$ cat config.mk
export PLATFORM = ihp-sg13g2
export DESIGN_NAME = msu_host_driver_flat
export DESIGN_NICKNAME = d
export VERILOG_FILES = /design/src/rtl/msu_host_driver_pkg.sv /design/src/rtl/msu_host_driver_if.sv /design/src/rtl/msu_host_driver_axis_shift_ser.sv /design/src/rtl/msu_host_driver.sv /design/src/flat_wrapper.sv
export SDC_FILE = /design/constraint.sdc
export NUM_CORES = 1
export LEC_CHECK = 0
export ABC_AREA = 1
export BUFFER_PORTS_ARGS = -buffer_cell sg13g2_buf_2
export CELL_PAD_IN_SITES_DETAIL_PLACEMENT = 1
export CELL_PAD_IN_SITES_GLOBAL_PLACEMENT = 2
export CORE_MARGIN = 30
export CORE_UTILIZATION = 41
export CTS_CLUSTER_DIAMETER = 30
export DETAILED_ROUTE_END_ITERATION = 8
export PLACE_DENSITY_LB_ADDON = 0.1
export SKIP_CTS_REPAIR_TIMING = 1
export SYNTH_ARGS = -nofsm -noshare
export SYNTH_HDL_FRONTEND = slang
export SYNTH_SLANG_ARGS = --single-unit
$ cat constraint.sdc
create_clock -name clk -period 25.4 [get_ports clk]
set_clock_uncertainty 0.15 [all_clocks]
set_input_delay 1.27 -clock clk [delete_from_list [all_inputs] [get_ports clk]]
set_output_delay 1.27 -clock clk [all_outputs]
set_load 0.1 [all_outputs]
$ cat src/rtl/msu_host_driver_pkg.sv
// Shared types, error bit positions and packet sizing helpers for the msu
// host driver. The count functions are the single source of packet sizes so
// the driver and the msu block cannot disagree on beat counts.
package msu_host_driver_pkg;

  // Operand widths of the modular squaring datapath.
  localparam int DAT_BITS = 64;
  localparam int TOT_BITS = 96;

  typedef enum logic [2:0] {
    ST_IDLE,
    ST_SEND,
    ST_RECV,
    ST_WAIT_DONE,
    ST_RESP
  } msu_drv_state_t;

  localparam int ERR_TLAST_EARLY   = 0;
  localparam int ERR_TLAST_MISSING = 1;
  localparam int ERR_TIMEOUT       = 2;
  localparam int ERR_SIZE          = 3;

  // Beats in the msu input packet: t_start, t_final, then sq_in.
  function automatic int msu_in_count(input int axi_len, input int t_len,
                                      input int sq_in_bits);
    return (2 * t_len) / axi_len + sq_in_bits / axi_len;
  endfunction

  // Beats in the msu output packet: t_current, then sq_out.
  function automatic int msu_out_count(input int axi_len, input int t_len,
                                       input int sq_out_bits);
    return t_len / axi_len + sq_out_bits / axi_len;
  endfunction

endpackage

$ cat src/rtl/msu_host_driver_if.sv
// AXI-stream bundle used for both directions between the driver and the msu.
interface msu_host_driver_if #(
  parameter int AXI_LEN = 32
);
  logic                   tvalid;
  logic                   tready;
  logic [AXI_LEN-1:0]     tdata;
  logic [AXI_LEN/8-1:0]   tkeep;
  logic                   tlast;

  modport master (output tvalid, output tdata, output tkeep, output tlast,
                  input tready);
  modport slave  (input tvalid, input tdata, input tkeep, input tlast,
                  output tready);
endinterface

$ cat src/rtl/msu_host_driver_axis_shift_ser.sv
// Right-shifting stream serialiser: a wide word is loaded in one cycle and
// handed out least-significant word first, one word per accepted beat.
module axis_shift_ser #(
  parameter int WORD_W = 32,
  parameter int COUNT  = 6
) (
  input  logic                     clk,
  input  logic                     reset,
  input  logic                     load,
  input  logic [WORD_W*COUNT-1:0]  load_data,
  input  logic                     fire,
  output logic [WORD_W-1:0]        word,
  output logic                     last,
  output logic                     first
);

  localparam int DATA_W = WORD_W * COUNT;
  localparam int BEAT_W = (COUNT > 1) ? $clog2(COUNT) : 1;

  logic [DATA_W-1:0] shreg;
  logic [BEAT_W-1:0] beat;

  // Load the packet, then drop one word per handshake and wrap the beat count.
  always_ff @(posedge clk or posedge reset) begin
    if (reset) begin
      shreg <= '0;
      beat  <= '0;
    end else if (load) begin
      shreg <= load_data;
      beat  <= '0;
    end else if (fire) begin
      shreg <= shreg >> WORD_W;
      beat  <= last ? '0 : beat + 1'b1;
    end
  end

  assign word  = shreg[WORD_W-1:0];
  assign last  = (beat == BEAT_W'(COUNT - 1));
  assign first = (beat == '0);

endmodule

$ cat src/rtl/msu_host_driver.sv
// Drives one squaring job through the msu: accepts a command, starts the msu,
// streams the command packet out, collects the result packet, waits for
// ap_done and offers the result with any error flags on a response handshake.
module msu_host_driver
  import msu_host_driver_pkg::*;
#(
  parameter int AXI_LEN           = 32,
  parameter int C_XFER_SIZE_WIDTH = 32,
  parameter int T_LEN             = 64,
  parameter int SQ_IN_BITS        = DAT_BITS,
  parameter int SQ_OUT_BITS       = TOT_BITS,
  parameter int TIMEOUT_CYCLES    = 2**24
) (
  input  logic                          clk,
  input  logic                          reset,
  input  logic                          cmd_valid,
  output logic                          cmd_ready,
  input  logic [T_LEN-1:0]              cmd_t_start,
  input  logic [T_LEN-1:0]              cmd_t_final,
  input  logic [SQ_IN_BITS-1:0]         cmd_sq_in,
  output logic                          ap_start,
  input  logic                          ap_done,
  msu_host_driver_if.master             m_axis,
  msu_host_driver_if.slave              s_axis,
  input  logic [C_XFER_SIZE_WIDTH-1:0]  msu_in_xfer_bytes,
  input  logic [C_XFER_SIZE_WIDTH-1:0]  msu_out_xfer_bytes,
  output logic                          rsp_valid,
  input  logic                          rsp_ready,
  output logic [T_LEN-1:0]              rsp_t_current,
  output logic [SQ_OUT_BITS-1:0]        rsp_sq_out,
  output logic [3:0]                    rsp_err,
  output logic                          busy
);

  localparam int IN_COUNT  = msu_in_count(AXI_LEN, T_LEN, SQ_IN_BITS);
  localparam int OUT_COUNT = msu_out_count(AXI_LEN, T_LEN, SQ_OUT_BITS);
  localparam int RX_W      = OUT_COUNT * AXI_LEN;
  localparam int RX_BW     = (OUT_COUNT > 1) ? $clog2(OUT_COUNT) : 1;
  localparam int WD_W      = $clog2(TIMEOUT_CYCLES + 1);
  localparam int IN_BYTES  = IN_COUNT * AXI_LEN / 8;
  localparam int OUT_BYTES = OUT_COUNT * AXI_LEN / 8;

  // Packets are built from whole stream words only.
  if ((T_LEN % AXI_LEN) != 0 || (SQ_IN_BITS % AXI_LEN) != 0 ||
      (SQ_OUT_BITS % AXI_LEN) != 0) begin : g_width_check
    $error("msu_host_driver: T_LEN, SQ_IN_BITS and SQ_OUT_BITS must be multiples of AXI_LEN");
  end

  msu_drv_state_t     state;
  msu_drv_state_t     state_next;
  logic [RX_W-1:0]    rx;
  logic [RX_BW-1:0]   rx_beat;
  logic [WD_W-1:0]    wd_cnt;
  logic               done_flag;
  logic [3:0]         err;
  logic               cmd_fire;
  logic               tx_valid;
  logic               tx_fire;
  logic               tx_last;
  logic               tx_first;
  logic [AXI_LEN-1:0] tx_word;
  logic               rx_ready;
  logic               rx_fire;
  logic               rx_last_beat;
  logic               wd_expired;
  logic               timeout_now;
  logic               size_mismatch;

  axis_shift_ser #(
    .WORD_W (AXI_LEN),
    .COUNT  (IN_COUNT)
  ) u_tx_ser (
    .clk       (clk),
    .reset     (reset),
    .load      (cmd_fire),
    .load_data ({cmd_sq_in, cmd_t_final, cmd_t_start}),
    .fire      (tx_fire),
    .word      (tx_word),
    .last      (tx_last),
    .first     (tx_first)
  );

  assign cmd_fire      = cmd_valid && cmd_ready;
  assign tx_fire       = tx_valid && m_axis.tready;
  assign rx_fire       = rx_ready && s_axis.tvalid;
  assign rx_last_beat  = (rx_beat == RX_BW'(OUT_COUNT - 1));
  assign wd_expired    = (wd_cnt == WD_W'(TIMEOUT_CYCLES - 1));
  assign size_mismatch = (msu_in_xfer_bytes  != C_XFER_SIZE_WIDTH'(IN_BYTES)) ||
                         (msu_out_xfer_bytes != C_XFER_SIZE_WIDTH'(OUT_BYTES));

  assign m_axis.tvalid = tx_valid;
  assign m_axis.tdata  = tx_word;
  assign m_axis.tkeep  = '1;
  assign m_axis.tlast  = tx_valid && tx_last;
  assign s_axis.tready = rx_ready;
  assign rsp_err       = err;

  // Next-state and handshake outputs; forward progress wins over the watchdog.
  always_comb begin
    state_next  = state;
    timeout_now = 1'b0;
    cmd_ready   = 1'b0;
    tx_valid    = 1'b0;
    ap_start    = 1'b0;
    rx_ready    = 1'b0;
    rsp_valid   = 1'b0;
    busy        = (state != ST_IDLE);
    case (state)
      ST_IDLE: begin
        cmd_ready = 1'b1;
        if (cmd_valid) state_next = ST_SEND;
      end
      ST_SEND: begin
        tx_valid = 1'b1;
        ap_start = tx_first;
        if (tx_fire && tx_last) begin
          state_next = ST_RECV;
        end else if (wd_expired) begin
          timeout_now = 1'b1;
          state_next  = ST_RESP;
        end
      end
      ST_RECV: begin
        rx_ready = 1'b1;
        if (rx_fire && (s_axis.tlast || rx_last_beat)) begin
          state_next = ST_WAIT_DONE;
        end else if (wd_expired) begin
          timeout_now = 1'b1;
          state_next  = ST_RESP;
        end
      end
      ST_WAIT_DONE: begin
        if (ap_done || done_flag) begin
          state_next = ST_RESP;
        end else if (wd_expired) begin
          timeout_now = 1'b1;
          state_next  = ST_RESP;
        end
      end
      ST_RESP: begin
        rsp_valid = 1'b1;
        if (rsp_ready) state_next = ST_IDLE;
      end
      default: state_next = ST_IDLE;
    endcase
  end

  // State register, receive shifter, watchdog, error flags and result capture.
  always_ff @(posedge clk or posedge reset) begin
    if (reset) begin
      state         <= ST_IDLE;
      rx            <= '0;
      rx_beat       <= '0;
      wd_cnt        <= '0;
      done_flag     <= 1'b0;
      err           <= '0;
      rsp_t_current <= '0;
      rsp_sq_out    <= '0;
    end else begin
      state <= state_next;

      if (state_next != state) begin
        wd_cnt <= '0;
      end else if ((state == ST_SEND || state == ST_RECV ||
                    state == ST_WAIT_DONE) && !wd_expired) begin
        wd_cnt <= wd_cnt + 1'b1;
      end

      if (timeout_now) err[ERR_TIMEOUT] <= 1'b1;

      case (state)
        ST_IDLE: begin
          if (cmd_fire) begin
            rx             <= '0;
            rx_beat        <= '0;
            done_flag      <= 1'b0;
            err            <= '0;
            err[ERR_SIZE]  <= size_mismatch;
          end
        end
        ST_RECV: begin
          if (ap_done) done_flag <= 1'b1;
          if (rx_fire) begin
            rx      <= {s_axis.tdata, rx[RX_W-1:AXI_LEN]};
            rx_beat <= rx_beat + 1'b1;
            if (s_axis.tlast && !rx_last_beat) err[ERR_TLAST_EARLY] <= 1'b1;
            if (!s_axis.tlast && rx_last_beat) err[ERR_TLAST_MISSING] <= 1'b1;
          end
        end
        default: ;
      endcase

      if (state_next == ST_RESP && state != ST_RESP) begin
        rsp_t_current <= rx[T_LEN-1:0];
        rsp_sq_out    <= rx[RX_W-1:T_LEN];
      end
    end
  end

endmodule

$ cat src/flat_wrapper.sv
// flat-port wrapper written by rule: the top's interface ports become plain ports
module msu_host_driver_flat import msu_host_driver_pkg::*;
#(
  parameter int AXI_LEN           = 32,
  parameter int C_XFER_SIZE_WIDTH = 32,
  parameter int T_LEN             = 64,
  parameter int SQ_IN_BITS        = DAT_BITS,
  parameter int SQ_OUT_BITS       = TOT_BITS,
  parameter int TIMEOUT_CYCLES    = 2**24
)
  (clk, reset, cmd_valid, cmd_ready, cmd_t_start, cmd_t_final, cmd_sq_in, ap_start, ap_done, msu_in_xfer_bytes, msu_out_xfer_bytes, rsp_valid, rsp_ready, rsp_t_current, rsp_sq_out, rsp_err, busy, m_axis_tvalid, m_axis_tdata, m_axis_tkeep, m_axis_tlast, m_axis_tready, s_axis_tvalid, s_axis_tdata, s_axis_tkeep, s_axis_tlast, s_axis_tready);
  msu_host_driver_if #(.AXI_LEN(AXI_LEN)) m_axis_i ();
  msu_host_driver_if #(.AXI_LEN(AXI_LEN)) s_axis_i ();
  input  logic clk;
  input  logic reset;
  input  logic cmd_valid;
  output logic cmd_ready;
  input  logic [T_LEN-1:0] cmd_t_start;
  input  logic [T_LEN-1:0] cmd_t_final;
  input  logic [SQ_IN_BITS-1:0] cmd_sq_in;
  output logic ap_start;
  input  logic ap_done;
  input  logic [C_XFER_SIZE_WIDTH-1:0] msu_in_xfer_bytes;
  input  logic [C_XFER_SIZE_WIDTH-1:0] msu_out_xfer_bytes;
  output logic rsp_valid;
  input  logic rsp_ready;
  output logic [T_LEN-1:0] rsp_t_current;
  output logic [SQ_OUT_BITS-1:0] rsp_sq_out;
  output logic [3:0] rsp_err;
  output logic busy;
  output wire logic [$bits(m_axis_i.tvalid)-1:0] m_axis_tvalid;
  output wire logic [$bits(m_axis_i.tdata)-1:0] m_axis_tdata;
  output wire logic [$bits(m_axis_i.tkeep)-1:0] m_axis_tkeep;
  output wire logic [$bits(m_axis_i.tlast)-1:0] m_axis_tlast;
  input wire logic [$bits(m_axis_i.tready)-1:0] m_axis_tready;
  input wire logic [$bits(s_axis_i.tvalid)-1:0] s_axis_tvalid;
  input wire logic [$bits(s_axis_i.tdata)-1:0] s_axis_tdata;
  input wire logic [$bits(s_axis_i.tkeep)-1:0] s_axis_tkeep;
  input wire logic [$bits(s_axis_i.tlast)-1:0] s_axis_tlast;
  output wire logic [$bits(s_axis_i.tready)-1:0] s_axis_tready;
  assign m_axis_tvalid = m_axis_i.tvalid;
  assign m_axis_tdata = m_axis_i.tdata;
  assign m_axis_tkeep = m_axis_i.tkeep;
  assign m_axis_tlast = m_axis_i.tlast;
  assign m_axis_i.tready = m_axis_tready;
  assign s_axis_i.tvalid = s_axis_tvalid;
  assign s_axis_i.tdata = s_axis_tdata;
  assign s_axis_i.tkeep = s_axis_tkeep;
  assign s_axis_i.tlast = s_axis_tlast;
  assign s_axis_tready = s_axis_i.tready;
  msu_host_driver #(.AXI_LEN(AXI_LEN), .C_XFER_SIZE_WIDTH(C_XFER_SIZE_WIDTH), .T_LEN(T_LEN), .SQ_IN_BITS(SQ_IN_BITS), .SQ_OUT_BITS(SQ_OUT_BITS), .TIMEOUT_CYCLES(TIMEOUT_CYCLES)) u_core (.clk(clk), .reset(reset), .cmd_valid(cmd_valid), .cmd_ready(cmd_ready), .cmd_t_start(cmd_t_start), .cmd_t_final(cmd_t_final), .cmd_sq_in(cmd_sq_in), .ap_start(ap_start), .ap_done(ap_done), .m_axis(m_axis_i), .s_axis(s_axis_i), .msu_in_xfer_bytes(msu_in_xfer_bytes), .msu_out_xfer_bytes(msu_out_xfer_bytes), .rsp_valid(rsp_valid), .rsp_ready(rsp_ready), .rsp_t_current(rsp_t_current), .rsp_sq_out(rsp_sq_out), .rsp_err(rsp_err), .busy(busy));
endmodule
# == After elaboration in Yosys (flattened, before gate mapping) ==
# Cells that the tools add are included.
# op_classes
n_addsub,3
n_eq_ne,17
n_mux,40
reduce_logical,29
# ops
op,n
$mux W192,2
$mux W160,2
$pmux W160 S2,1
$ne A32 B5 Y1 const B,2
$mux W25,2
$mux W3,12
$add A25 B1 Y25 const B,1
$eq A25 B24 Y1 const B,1
$mux W1,15
$pmux W3 S5,1
$eq A3 B3 Y1 const B,4
$logic_and A1 B1 Y1,10
$reduce_and A4 Y1,2
$add A3 B1 Y3 const B,2
$eq A3 B2 Y1 const B,2
$logic_not A3 Y1,2
$ne A2 B2 Y1 const B,3
$pmux W3 S2,1
$reduce_and A3 Y1,2
$reduce_bool A2 Y1,3
$logic_or A1 B1 Y1,5
$ne A2 B1 Y1 const B,2
$pmux W2 S2,1
$eq A3 B1 Y1 const B,1
8 further kinds,10
# word_totals
ff_bits,551
input_bits,300
word_cells,102

# == Depth between registers and ports, before layout ==
# Gate-level depths: netlist of the first run.
# logic_depth
word_depth,9
depth_mapped,15
mapped_depth_nobuf,13

# == Modules after synthesis ==
# From an unflattened synthesis of the first run, not the netlist that was laid out.
# unflattened
hier_cells,2398
hier_area_um2,43079.9
# by_module_without_submodules
mod,instances,cells_per_inst,area_each_um2
msu_host_driver,1,1385,26377.7
axis_shift_ser,1,1013,16702.2

# == Worst setup path before layout of the first run ==
# OpenSTA, ideal clock, no wires.
# synth_timing
path_type,reg2out
start,register u_core.state[2]
end,output ap_start
arrival_time_ps,2203
required_ps,23980
path_slack_ps,21777
path_stages_with_launch,5
path_buffers,1
path_cell_list,dfrbpq_1 > buf_16 > nor3_2 > inv_2 > nor4_1
# synth_via
elab_chain_len,2
# synth_rtl
item,line_no,rtl
"start, declared",msu_host_driver.sv:49,msu_drv_state_t state;
"start signal, assigned",msu_host_driver.sv:160,state <= state_next;
$eq A3 B1 Y1,msu_host_driver.sv:108,case (state)
$mux W1,msu_host_driver.sv:108,
"end, declared",flat_wrapper.sv:21,output logic ap_start;
# Every way passes these cells.

# == Worst setup path in the final report of the first run ==
# layout_timing
start,input s_axis_tlast
end,register u_core.rsp_t_current[14]
# layout_via
elab_chain_len,6
# layout_rtl
item,line_no,rtl
"start, declared",flat_wrapper.sv:39,input wire logic [$bits(s_axis_i.tlast)-1:0] s_axis_tlast;
$logic_or A1 B1 Y1,msu_host_driver.sv:125,if (rx_fire && (s_axis.tlast || rx_last_beat)) begin
$logic_and A1 B1 Y1,msu_host_driver.sv:125,
$mux W3,msu_host_driver.sv:125,
$pmux W3 S5,msu_host_driver.sv:108,
$eq A3 B3 Y1,msu_host_driver.sv:193,if (state_next == ST_RESP && state != ST_RESP) begin
$logic_and A1 B1 Y1,msu_host_driver.sv:193,
"end signal, assigned",msu_host_driver.sv:194,rsp_t_current <= rx[T_LEN-1:0];
"end, declared",msu_host_driver.sv:29,"output logic [T_LEN-1:0] rsp_t_current,"
# Every way passes these cells.
# A chain may end at the register's enable or synchronous reset.

==> key figures, run 1 <==
Worst hold path
  – Hold EP: u_core.wd_cnt[24]$_DFFE_PP0P_
  – Hold crit path type: reg2reg
  – Hold Path Stages: 1
  – HP Start: u_core.wd_cnt[24]$_DFFE_PP0P_

Placement
  – IO buf count: between 400 and 500
  – Global placement routability congestion: 0.564
  – Detailed placement HPWL: 86.2 mm

Detailed routing
  – Average vias per placed instance: around 5.8
  – DRT Pass-1 Iters: 4
  – Antenna viol nets, final: 0
  – Metal3 routed WL: about 51 mm
  – DRT iter0 DRCs: between 700 and 800
  – Vias: between 15k and 20k
  – Metal2 WL: 56.4 mm
  – Metal4 wire len: between 1 and 1.5 mm
  – Drt drc: 0
  – Post-Route WL: between 100 and 150 mm
  – Detail-routed net length per standard cell: 35.4 um

Logic synthesis
  – Syn Inst Count: about 2.2k
  – Top cells by count, synth: 551 x dfrbpq_1, 420 x o21ai_1, 279 x inv_1, 224 x nand2_1, 130 x a22oi_1
  – Mapped Avg Cell Area: 19.7 sq um
  – Netlist cell types: 33
  – Top FF cell, synth: dfrbpq_1
  – Sequential fraction of the synthesis area: 0.634
  – Synth warnings: 1
  – Largest family of logic cells by synthesized area: compound AO/OA/AOI/OAI gates
  – Ranking of synthesized cells by area: dfrbpq_1 63%, o21ai_1 8.9%, mux2_1 4.0%
  – Simple-Gate Fraction of Synth Area: 0.0783
  – Count leader, synth: dfrbpq_1
  – Post-synth top area cell: dfrbpq_1
  – Synthesized flop and latch total: ~550
  – Post-synthesis compound-gate area fraction: 0.147
  – Post-synthesis mux area share: 0.0405
  – Synthesized cell area: about 0.043 sq mm
  – Xor-xnor portion of the synthesized cell area: 0.00477
  – Yosys top cell area share: 0.634

Status
  – Failing checks: max-fanout violations
  – Outcome: complete, but fails checks

Floorplanning
  – Die width: 382 um
  – Rows: 85
  – DIE AREA: roughly 0.15 sq mm
  – Die Ht: approximately 380 um
  – I/O Pins: ~510
  – Core area: 0.103 sq mm
  – Initial Util: 0.412
  – Tap cells: 0

Clocking
  – Clock Latency Late Sink: ~0.4 ns
  – Root buffer cell: buf_16
  – CTS Buffer Depth: 4
  – CTS Buf Count: 207
  – Clock transition at the registers of the reported paths: around 0.020 ns
  – CTS tree: done
  – Sink Count: 551
  – Depth of the CTS H-tree: 5

STA
  – Final setup TNS: 0 ns
  – Max Slew Vio Count: 0
  – Max-fanout violation count: 1
  – Fmax: 305 MHz
  – Slew headroom: 0.813
  – Period utilization: 0.129
  – RSZ-0062 raised after global routing: no
  – Final hold vios: 0
  – Setup-failing EPs final: 0
  – Min cycle time layout: between 3 and 4 ns
  – Worst slew pin tran: around 0.47 ns

GRT
  – Total global routing overflow: 0
  – Largest net degree at the start of global routing: 17
  – Total GRT Usage: 0.0948
  – Global-route wire length before repair: between 150 and 200 mm
  – Antenna violations before repair: 0
  – Vias in the first global route: 20.0k

Setup path
  – Worst Path Max Fanout: 8
  – CP Class: in2reg
  – R2R cell count: 15
  – Data arrival, critical path: about 3.4 ns
  – Register-to-register setup slack: around 22 ns
  – Worst R2R End: u_core.rsp_t_current[14]$_DFFE_PP0P_
  – Critical Path RT: between 20 and 30 ns
  – CP max stage delay: about 0.25 ns
  – Cell Chain, Critical Path: buf_2 > inv_1 > a21oi_2 > o21ai_1 > nand2_2 > nand2_2 > buf_1 > buf_1 > buf_1 > buf_1 > buf_1 > buf_1 > mux2_1
  – Crit path top cell by count: buf_1
  – CP Capture Type: flip-flop
  – Critical path launch point type: input pin
  – R2r startpoint: u_core.wd_cnt[7]$_DFFE_PP0P_
  – Critical Path Slowest Stage Cell: buf_1

Power
  – Worst IR Drop VDD: approximately 1.6 mV
  – P_leak: between 3 and 4 uW
  – PwrDens: around 76 mW/mm^2

Job
  – Max-Cap Viols: 0

Final layout
  – Share of cells above drive strength 1: 0.283
  – Area Growth Syn to Fin: 34.0%
  – Final core utilization: 0.552
  – # diodes: 0
  – Final #Nets: 3264
report_power, final:
group,internal [uW],switching [uW]
combinational,245,763
clock,1270,422
sequential,1540,94.3
cells in the final DEF, fill, tap and decap left out, types with 52 or more instances in the layout:
cell | Yosys | final
inv_1 | 279 | 316
nor2_1 | 85 | 85
dfrbpq_1 | 551 | 551
a22oi_1 | 130 | 130
nand2_1 | 224 | 224
mux2_1 | 95 | 95
buf_2 | 38 | 498
o21ai_1 | 420 | 420
buf_1 | 82 | 264
a21oi_2 | 52 | 52
buf_16 | 19 | 209
critical path, delay by kind of cell:
family | cells | cell delay, ns
compound gates | 2 | 0.26
buf+inv | 8 | 1.46
simple gates | 2 | 0.21
mux | 1 | 0.21
metal layers:
metal | vias to the layer above | track usage | share of wire
Metal1 | 9374 | - | -
Metal2 | 8303 | 0.222 | 0.52
Metal3 | 130 | 0.163 | 0.47
Metal4 | 0 | 0.000570 | 0.0098
Metal5 | - | 0 | 0
area by class of cell:
class	count	area [sq um]
Multi-Input combinational cell	1154	11500
Clock buffer	230	9980
Timing Repair Buffer	762	6430
Clock inverter	84	561
Tie cell	4	29.0
Inverter	284	1560
Fill cell	6333	46400
Sequential cell	551	27000
registers in the layout (all words and copies together) (netlist names):
name	count
u_core.rsp_t_current	64
u_core.done_flag	1
u_core.rsp_err	4
u_core.u_tx_ser.shreg	192
u_core.rx_beat	3
u_core.u_tx_ser.beat	3
u_core.rsp_sq_out	96
u_core.state	3
u_core.wd_cnt	25
u_core.rx	160
cells by family (layout without fill, tap and decap cells):
logic type	count (synthesis)	after routing
compound gates	632	632
flops	551	551
buf+inv	460	1360
simple gates	413	413
mux	95	95
xor+xnor	14	14
other cells	1	4
worst max path at each step:
stage                              from                                    to  slack [ns]  cells past startpoint
after floorplan                   reset          u_core.done_flag$_DFFE_PP0P_       14.52                      1
after global placement    s_axis_tvalid             u_core.rx[46]$_DFFE_PP0P_       21.68                     12
after detailed placement   s_axis_tlast  u_core.rsp_t_current[14]$_DFFE_PP0P_       21.67                     13
after CTS                 s_axis_tvalid             u_core.rx[45]$_DFFE_PP0P_       22.10                     12
after global routing      s_axis_tvalid             u_core.rx[44]$_DFFE_PP0P_       21.93                     12
final                      s_axis_tlast  u_core.rsp_t_current[14]$_DFFE_PP0P_       22.12                     13
through the flow:
step / total power (uW) / instance area, sq um / hold slack [ns] / std cells / setup slack [ns]
4_1_cts: 4360 / 57100 / 0.125 / 3069 / 22.10
6_report: 4340 / 57100 / 0.125 / 3069 / 22.12
2_1_floorplan: 2500 / 42600 / 0.104 / 2169 / 14.52
3_5_place_dp: 2660 / 46500 / 0.120 / 2755 / 21.67
3_3_place_gp: 2640 / 46500 / 0.115 / 2755 / 21.68
5_1_grt: 4490 / 57100 / 0.131 / 3069 / 21.93
No activity file was read; power rests on OpenSTA's default activity.
==> inputs of run 2 (changes only) <==
Settings changed: CORE_UTILIZATION 41 to 38.
Clock period 25.4 ns to 3.4 ns, I/O delays scaled along.
==> key figures, run 2 (synthesized netlist as in run 1, its figures left out) <==
Status
  – Outcome: complete, but fails checks
  – Failing checks: max-fanout violations

Placement
  – Setup slack after placement: 0.879 ns (-20.79 ns)
  – IO buf count: 498 (unchanged)
  – Detailed placement HPWL: 87.8 mm (+1.9%)
  – Global placement routability congestion: 0.548 (-2.8%)

Final layout
  – Final #Nets: 3515 (+7.7%)
  – Commonest non-fill, non-tap cell in the layout: dfrbpq_1
  – Commonest cells after routing, fill and taps aside: 551 x dfrbpq_1, 505 x buf_2, 420 x o21ai_1
  – Max reg flops: 192 (unchanged)
  – Area Growth Syn to Fin: 44.2%
  – Area taken by multi-input logic gates: 0.0115 sq mm (unchanged)
  – Share of cells above drive strength 1: 0.267 (-0.0168)
  – Storage cell area: 0.0270 sq mm (unchanged)
  – Reg with most FFs: u_core.u_tx_ser.shreg
  – Layout filler cell count: 6778 (+7.0%)
  – Top flop regs: u_core.u_tx_ser.shreg x192, u_core.rx x160, u_core.rsp_sq_out x96

Clocking
  – CTS Buffer Depth: 4 (unchanged)
  – Depth of the CTS H-tree: 5 (unchanged)
  – Clock transition at the registers of the reported paths: 0.02 ns (about the same)
  – CTS Buf Count: 212 (+2.4%)
  – Root buffer cell: buf_16
  – CTS tree: done
  – Sink Count: 551 (unchanged)
  – Clock Latency Late Sink: 0.41 ns (about the same)

Detailed routing
  – DRT iter0 DRCs: 1032 (+42%)
  – Drt drc: 0 (unchanged)
  – DRT Pass-1 Iters: 4 (unchanged)
  – Post-Route WL: 115 mm (+5.9%)
  – Metal4 wire len: 2.21 mm (+110%)
  – Vias: 19.0k (+6.9%)
  – Detail-routed net length per standard cell: 34.4 um (-2.6%)
  – Metal2 WL: 60.1 mm (+6.7%)
  – Average vias per placed instance: 5.71 (-1.7%)
  – Antenna viol nets, final: 0 (unchanged)
  – Metal3 routed WL: 52.5 mm (+2.8%)

Floorplanning
  – Core area: 0.111 sq mm (+7.5%)
  – Rows: 88 (+3.5%)
  – Tap cells: 0 (unchanged)
  – Die width: 395 um (+3.3%)
  – DIE AREA: 0.156 sq mm (+6.6%)
  – I/O Pins: 507 (unchanged)
  – Die Ht: 395 um (+3.3%)
  – Initial Util: 0.383 (-0.0289)

STA
  – Max Slew Vio Count: 0 (unchanged)
  – Setup-failing EPs final: 0 (unchanged)
  – Final setup TNS: 0 ns (unchanged)
  – Slew headroom: 0.861 (+0.0485)
  – Min cycle time layout: roughly 2.5 ns
  – Worst slew pin tran: 0.348 ns (-0.122 ns)
  – Period utilization: 0.730
  – Min setup slack post-route: 0.918 ns (-21.20 ns)
  – Final hold vios: 0 (unchanged)
  – Max-fanout violation count: 1 (unchanged)
  – RSZ-0062 raised after global routing: no
  – Fmax: ~400 MHz

Setup path
  – Crit path top cell by count: buf_1
  – R2R cell count: 11 (-4)
  – Worst Path Max Fanout: 8 (unchanged)
  – CP Capture Type: flip-flop
  – Worst R2R End: u_core.u_tx_ser.shreg[9]$_DFFE_PP0P_
  – Data arrival, critical path: 2.60 ns (-0.81 ns)
  – Critical path launch point type: flip-flop
  – R2r startpoint: u_core.state[2]$_DFF_PP0_
  – CP Class: reg2reg
  – Register-to-register setup slack: 0.92 ns (-21.54 ns)
  – Critical Path Slowest Stage Cell: inv_1
  – Critical Path RT: 3.52 ns (-22.01 ns)
  – CP max stage delay: 0.29 ns (+0.04 ns)
  – Cell Chain, Critical Path: nor3_2 > nand2_1 > inv_1 > nor2_1 > buf_1 > buf_1 > buf_1 > buf_1 > buf_1 > a22oi_1 > o21ai_1

Power
  – Tot Pwr: 33100 uW (+660%)
  – P_leak: 3.41 uW (+8.7%)
  – Worst IR Drop VDD: 8.14 mV (+400%)
  – PwrDens: 539 mW/mm^2 (+610%)

GRT
  – Vias in the first global route: 20.2k (+0.72%)
  – Total global routing overflow: 0 (unchanged)
  – Global-route wire length before repair: 159 mm (+0.94%)
  – Total GRT Usage: 0.0906 (-0.00425)
  – Largest net degree at the start of global routing: 17 (unchanged)
  – Antenna violations before repair: 2 (+2)

Worst hold path
  – Hold crit path type: in2async

Job
  – Max-Cap Viols: 0 (unchanged)
[run 2: metal layers]
metal	track usage	share of wire	vias up
Metal5	0	0.00030	-
Metal4	0	0.019	2
Metal3	0.155	0.46	234
Metal2	0.213	0.52	8913
Metal1	-	-	9884
[run 2: critical path, delay by kind of cell, from the launching register on]
kind | cells | cell delay [ns]
buffers and inverters | 6 | 1.11
and+or+nand+nor | 3 | 0.68
DFF | 1 | 0.25
AOI/OAI and AO/OA | 2 | 0.16
[run 2: worst max path at each step]
| stage | slack, ns | to | cells past startpoint | startpoint |
|---|---|---|---|---|
| 2_1_floorplan | 0.51 | u_core.done_flag$_DFFE_PP0P_ | 1 | reset |
| 3_3_place_gp | 0.95 | u_core.u_tx_ser.shreg[8]$_DFFE_PP0P_ | 11 | u_core.state[2]$_DFF_PP0_ |
| 3_5_place_dp | 0.88 | u_core.u_tx_ser.shreg[9]$_DFFE_PP0P_ | 11 | u_core.state[2]$_DFF_PP0_ |
| 4_1_cts | 0.86 | u_core.u_tx_ser.shreg[9]$_DFFE_PP0P_ | 11 | u_core.state[2]$_DFF_PP0_ |
| 5_1_grt | 0.61 | u_core.u_tx_ser.shreg[9]$_DFFE_PP0P_ | 11 | u_core.state[2]$_DFF_PP0_ |
| 6_report | 0.92 | u_core.u_tx_ser.shreg[9]$_DFFE_PP0P_ | 11 | u_core.state[2]$_DFF_PP0_ |
[run 2: stage by stage]
| stage | util | area (sq um) | instances | hold slack (ns) |
|---|---|---|---|---|
| 2_1_floorplan | - | 42600 | 2169 | 0.104 |
| 3_3_place_gp | 0.419 | 46700 | 2768 | 0.113 |
| 3_5_place_dp | 0.419 | 46700 | 2768 | 0.117 |
| 4_1_cts | 0.518 | 57600 | 3100 | -0.279 |
| 5_1_grt | 0.552 | 61400 | 3336 | -0.000390 |
| 6_report | 0.552 | 61400 | 3336 | 0.0253 |
[run 2: where the power goes]
part	internal, uW	switching, uW	total (uW)
clock network	9810	3270	13100
registers	11500	713	12200
logic	1990	5780	7780
[run 2: layout make-up]
type | count | area share
clock inverters | 94 | 0.0102
flip-flops and latches | 551 | 0.439
clock buffers | 238 | 0.168
multi-input cells | 1154 | 0.188
inverters | 284 | 0.0255
diodes | 3 | 0.000266
tie cells | 4 | 0.000472
repair buffers | 1008 | 0.168
==> inputs of run 3 (changes only) <==
Settings changed: ABC_AREA 1 to 0.
Clock period 3.4 ns to 2.4 ns, I/O delays scaled along.
==> key figures, run 3 <==
Status
  – Outcome: complete, but fails checks
  – Failing checks: max-fanout violations

Setup path
  – CP Capture Type: flip-flop
  – Data arrival, critical path: 2.23 ns (-0.37 ns)
  – Critical Path RT: 2.53 ns (-0.99 ns)
  – Critical path launch point type: flip-flop
  – CP Class: reg2reg
  – Worst Path Max Fanout: 8 (unchanged)

Logic synthesis
  – Sequential fraction of the synthesis area: 0.628 (-0.00598)
  – Top FF cell, synth: dfrbpq_1
  – Count leader, synth: dfrbpq_1
  – Synthesized flop and latch total: 551 (unchanged)
  – Top cells by count, synth: 551 x dfrbpq_1, 325 x nand2_1, 217 x o21ai_1, 200 x inv_1, 170 x nand3_1
  – Post-synth top area cell: dfrbpq_1
  – Synth warnings: 1 (unchanged)
  – Yosys top cell area share: 0.628 (-0.00598)
  – Ranking of synthesized cells by area: dfrbpq_1 63%, mux2_1 6.9%, nand2_1 5.5%
  – Synthesized cell area: 0.0430 sq mm (+0.95%)
  – Mapped Avg Cell Area: 19.4 sq um (-1.5%)
  – Syn Inst Count: 2220 (+2.5%)
  – Netlist cell types: 33 (unchanged)

STA
  – Final setup TNS: 0 ns (unchanged)
  – Final hold vios: 0 (unchanged)
  – Setup-failing EPs final: 0 (unchanged)
  – Max Slew Vio Count: 0 (unchanged)
  – Slew headroom: 0.764 (-0.0977)
  – Period utilization: 0.875 (+0.145)
  – RSZ-0062 raised after global routing: no
  – Min setup slack post-route: 0.300 ns (-0.617 ns)
  – Fmax: 476 MHz (+18%)
  – Max-fanout violation count: 1 (unchanged)
  – Worst slew pin tran: 0.593 ns (+0.245 ns)
  – Min cycle time layout: 2.10 ns (-0.383 ns)

Floorplanning
  – Core area: 0.112 sq mm (+0.43%)
  – I/O Pins: 507 (unchanged)
  – Die width: 396 um (+0.40%)
  – Initial Util: 0.385 (+0.00200)
  – DIE AREA: 0.157 sq mm (+0.81%)
  – Rows: 88 (unchanged)
  – Die Ht: 396 um (+0.40%)
  – Tap cells: 0 (unchanged)

Clocking
  – Depth of the CTS H-tree: 5 (unchanged)
  – Root buffer cell: buf_16
  – Sink Count: 551 (unchanged)
  – CTS Buffer Depth: 4 (unchanged)
  – CTS tree: done
  – CTS Buf Count: 211 (-0.47%)
  – Clock Latency Late Sink: 0.40 ns (about the same)
  – Clock transition at the registers of the reported paths: 0.02 ns (about the same)

GRT
  – Total global routing overflow: 0 (unchanged)
  – Global-route wire length before repair: 168 mm (+5.1%)
  – Largest net degree at the start of global routing: 17 (unchanged)
  – Antenna violations before repair: 2 (unchanged)
  – Total GRT Usage: 0.0931 (+0.00252)
  – Vias in the first global route: 21.1k (+4.6%)

Placement
  – DP Cell Count: 2862 (+3.4%)
  – Global placement routability congestion: 0.583 (+6.4%)
  – Detailed placement HPWL: 92.4 mm (+5.2%)
  – IO buf count: 498 (unchanged)
  – Setup slack after placement: 0.271 ns (-0.608 ns)
  – Cell Area, Placed: 0.0484 sq mm (+3.7%)

Final layout
  – Reg with most FFs: u_core.u_tx_ser.shreg
  – Final core utilization: 0.566 (+0.0135)
  – Share of cells above drive strength 1: 0.244 (-0.0225)
  – Number of cells in the finished layout apart from fillers: 3428 (+2.8%)
  – Top flop regs: u_core.u_tx_ser.shreg x192, u_core.rx x160, u_core.rsp_sq_out x96
  – Final #Nets: 3612 (+2.8%)
  – Max reg flops: 192 (unchanged)
  – Commonest non-fill, non-tap cell in the layout: dfrbpq_1
  – Area Growth Syn to Fin: 47.0%
  – Final instance area: 0.0632 sq mm (+2.9%)
  – Commonest cells after routing, fill and taps aside: 551 x dfrbpq_1, 532 x buf_2, 325 x nand2_1

Power
  – NetSw: 8850 uW (-9.4%)
  – Clock network fraction of total power: 0.473 (+0.078)
  – P_leak: 3.36 uW (-1.6%)
  – Sequential Power Share: 0.392 (+0.022)
  – Sw frac: 0.225 (-0.0701)
  – PwrDens: 622 mW/mm^2 (+15%)
  – Worst IR Drop VDD: 12.1 mV (+48%)
  – Gate power share: 0.135 (-0.100)
  – Int Pwr: 30500 uW (+31%)

Detailed routing
  – Post-Route WL: 123 mm (+6.8%)
  – Antenna viol nets, final: 0 (unchanged)
  – DRT Pass-1 Iters: 7 (+3)
  – Average vias per placed instance: 5.82 (+2.0%)
  – Drt drc: 0 (unchanged)
  – Detail-routed net length per standard cell: 35.8 um (+4.0%)
  – DRT iter0 DRCs: 944 (-8.5%)
  – Vias: 19.9k (+4.8%)

Job
  – Max-Cap Viols: 0 (unchanged)

Worst hold path
  – Hold crit path type: in2reg
## run 3: cell types whose count changed after synthesis, moves of 52 or more
cell	delta
o21ai_1	-203
nand2_1	+101
inv_1	-79
nor2_1	-68
mux2_1	+68
a21oi_2	-52
nand3_1	+151
## run 3: cell type report
cell class | instances | area (sq um)
Tie cell | 4 | 29.0
Sequential cell | 551 | 27000
Fill cell | 6659 | 48500
Clock inverter | 84 | 544
Antenna cell | 1 | 5.44
Multi-Input combinational cell | 1257 | 12900
Timing Repair Buffer | 1087 | 11200
Clock buffer | 244 | 10400
Inverter | 200 | 1100
## run 3: power groups by stage
stage / registers (uW) / logic [uW] / clock network (uW)
5_1_grt: 15500 / 5790 / 19200
6_report: 15400 / 5310 / 18600
4_1_cts: 15400 / 5010 / 18700
2_1_floorplan: 15500 / 3520 / 0
3_5_place_dp: 15500 / 4960 / 0
3_3_place_gp: 15400 / 4880 / 0
## run 3: metal layers
layer | track usage | routed length (um) | vias to the layer above | share of wire
Metal1 | - | - | 10301 | -
Metal5 | 0 | 7 | - | 0.000057
Metal2 | 0.221 | 66100 | 9434 | 0.54
Metal4 | 0.000396 | 1790 | 2 | 0.015
Metal3 | 0.157 | 54900 | 203 | 0.45
## run 3: metrics by stage
step | total power (uW) | hold slack, ns
floorplan | 19000 | 0.0656
global placement | 20300 | 0.124
detailed placement | 20400 | 0.129
CTS | 39100 | -0.339
global route | 40500 | 0.0113
finish | 39300 | 0.0396
## run 3: worst max-delay path, stage by stage, from the launching register on
cell and delay, ns:
dfrbpq_1 0.20, nand4_1 0.07, buf_1 0.16, or4_1 0.23
nor2_2 0.09, o21ai_1 0.23, buf_8 0.16, buf_1 0.21
buf_1 0.27, mux2_1 0.22
## run 3: worst paths after layout
check	start	end	slack (ns)	cells after the start
hold / removal	m_axis_tready	u_core.rsp_err[2]$_DFF_PP0_	0.04	5
hold reg to reg	u_core.rx[19]$_DFFE_PP0P_	u_core.rx[19]$_DFFE_PP0P_	0.13	2
min in group asynchronous	reset	u_core.rx[97]$_DFFE_PP0P_	0.37	4
max in group asynchronous	reset	u_core.rx[55]$_DFFE_PP0P_	1.08	7
setup reg to reg	u_core.wd_cnt[0]$_DFFE_PP0P_	u_core.rsp_sq_out[80]$_DFFE_PP0P_	0.30	9
setup / recovery	u_core.wd_cnt[0]$_DFFE_PP0P_	u_core.rsp_sq_out[80]$_DFFE_PP0P_	0.30	9
## run 3: cell families (layout without fill, tap and decap cells)
logic type      after synthesis  count (layout)  synth area share
simple gates                642             642             0.125
flops                       551             551             0.628
compound gates              436             436            0.0995
buf+inv                     411            1615            0.0730
mux                         163             163            0.0688
xor+xnor                     16              16           0.00540
other cells                   1               5          0.000169
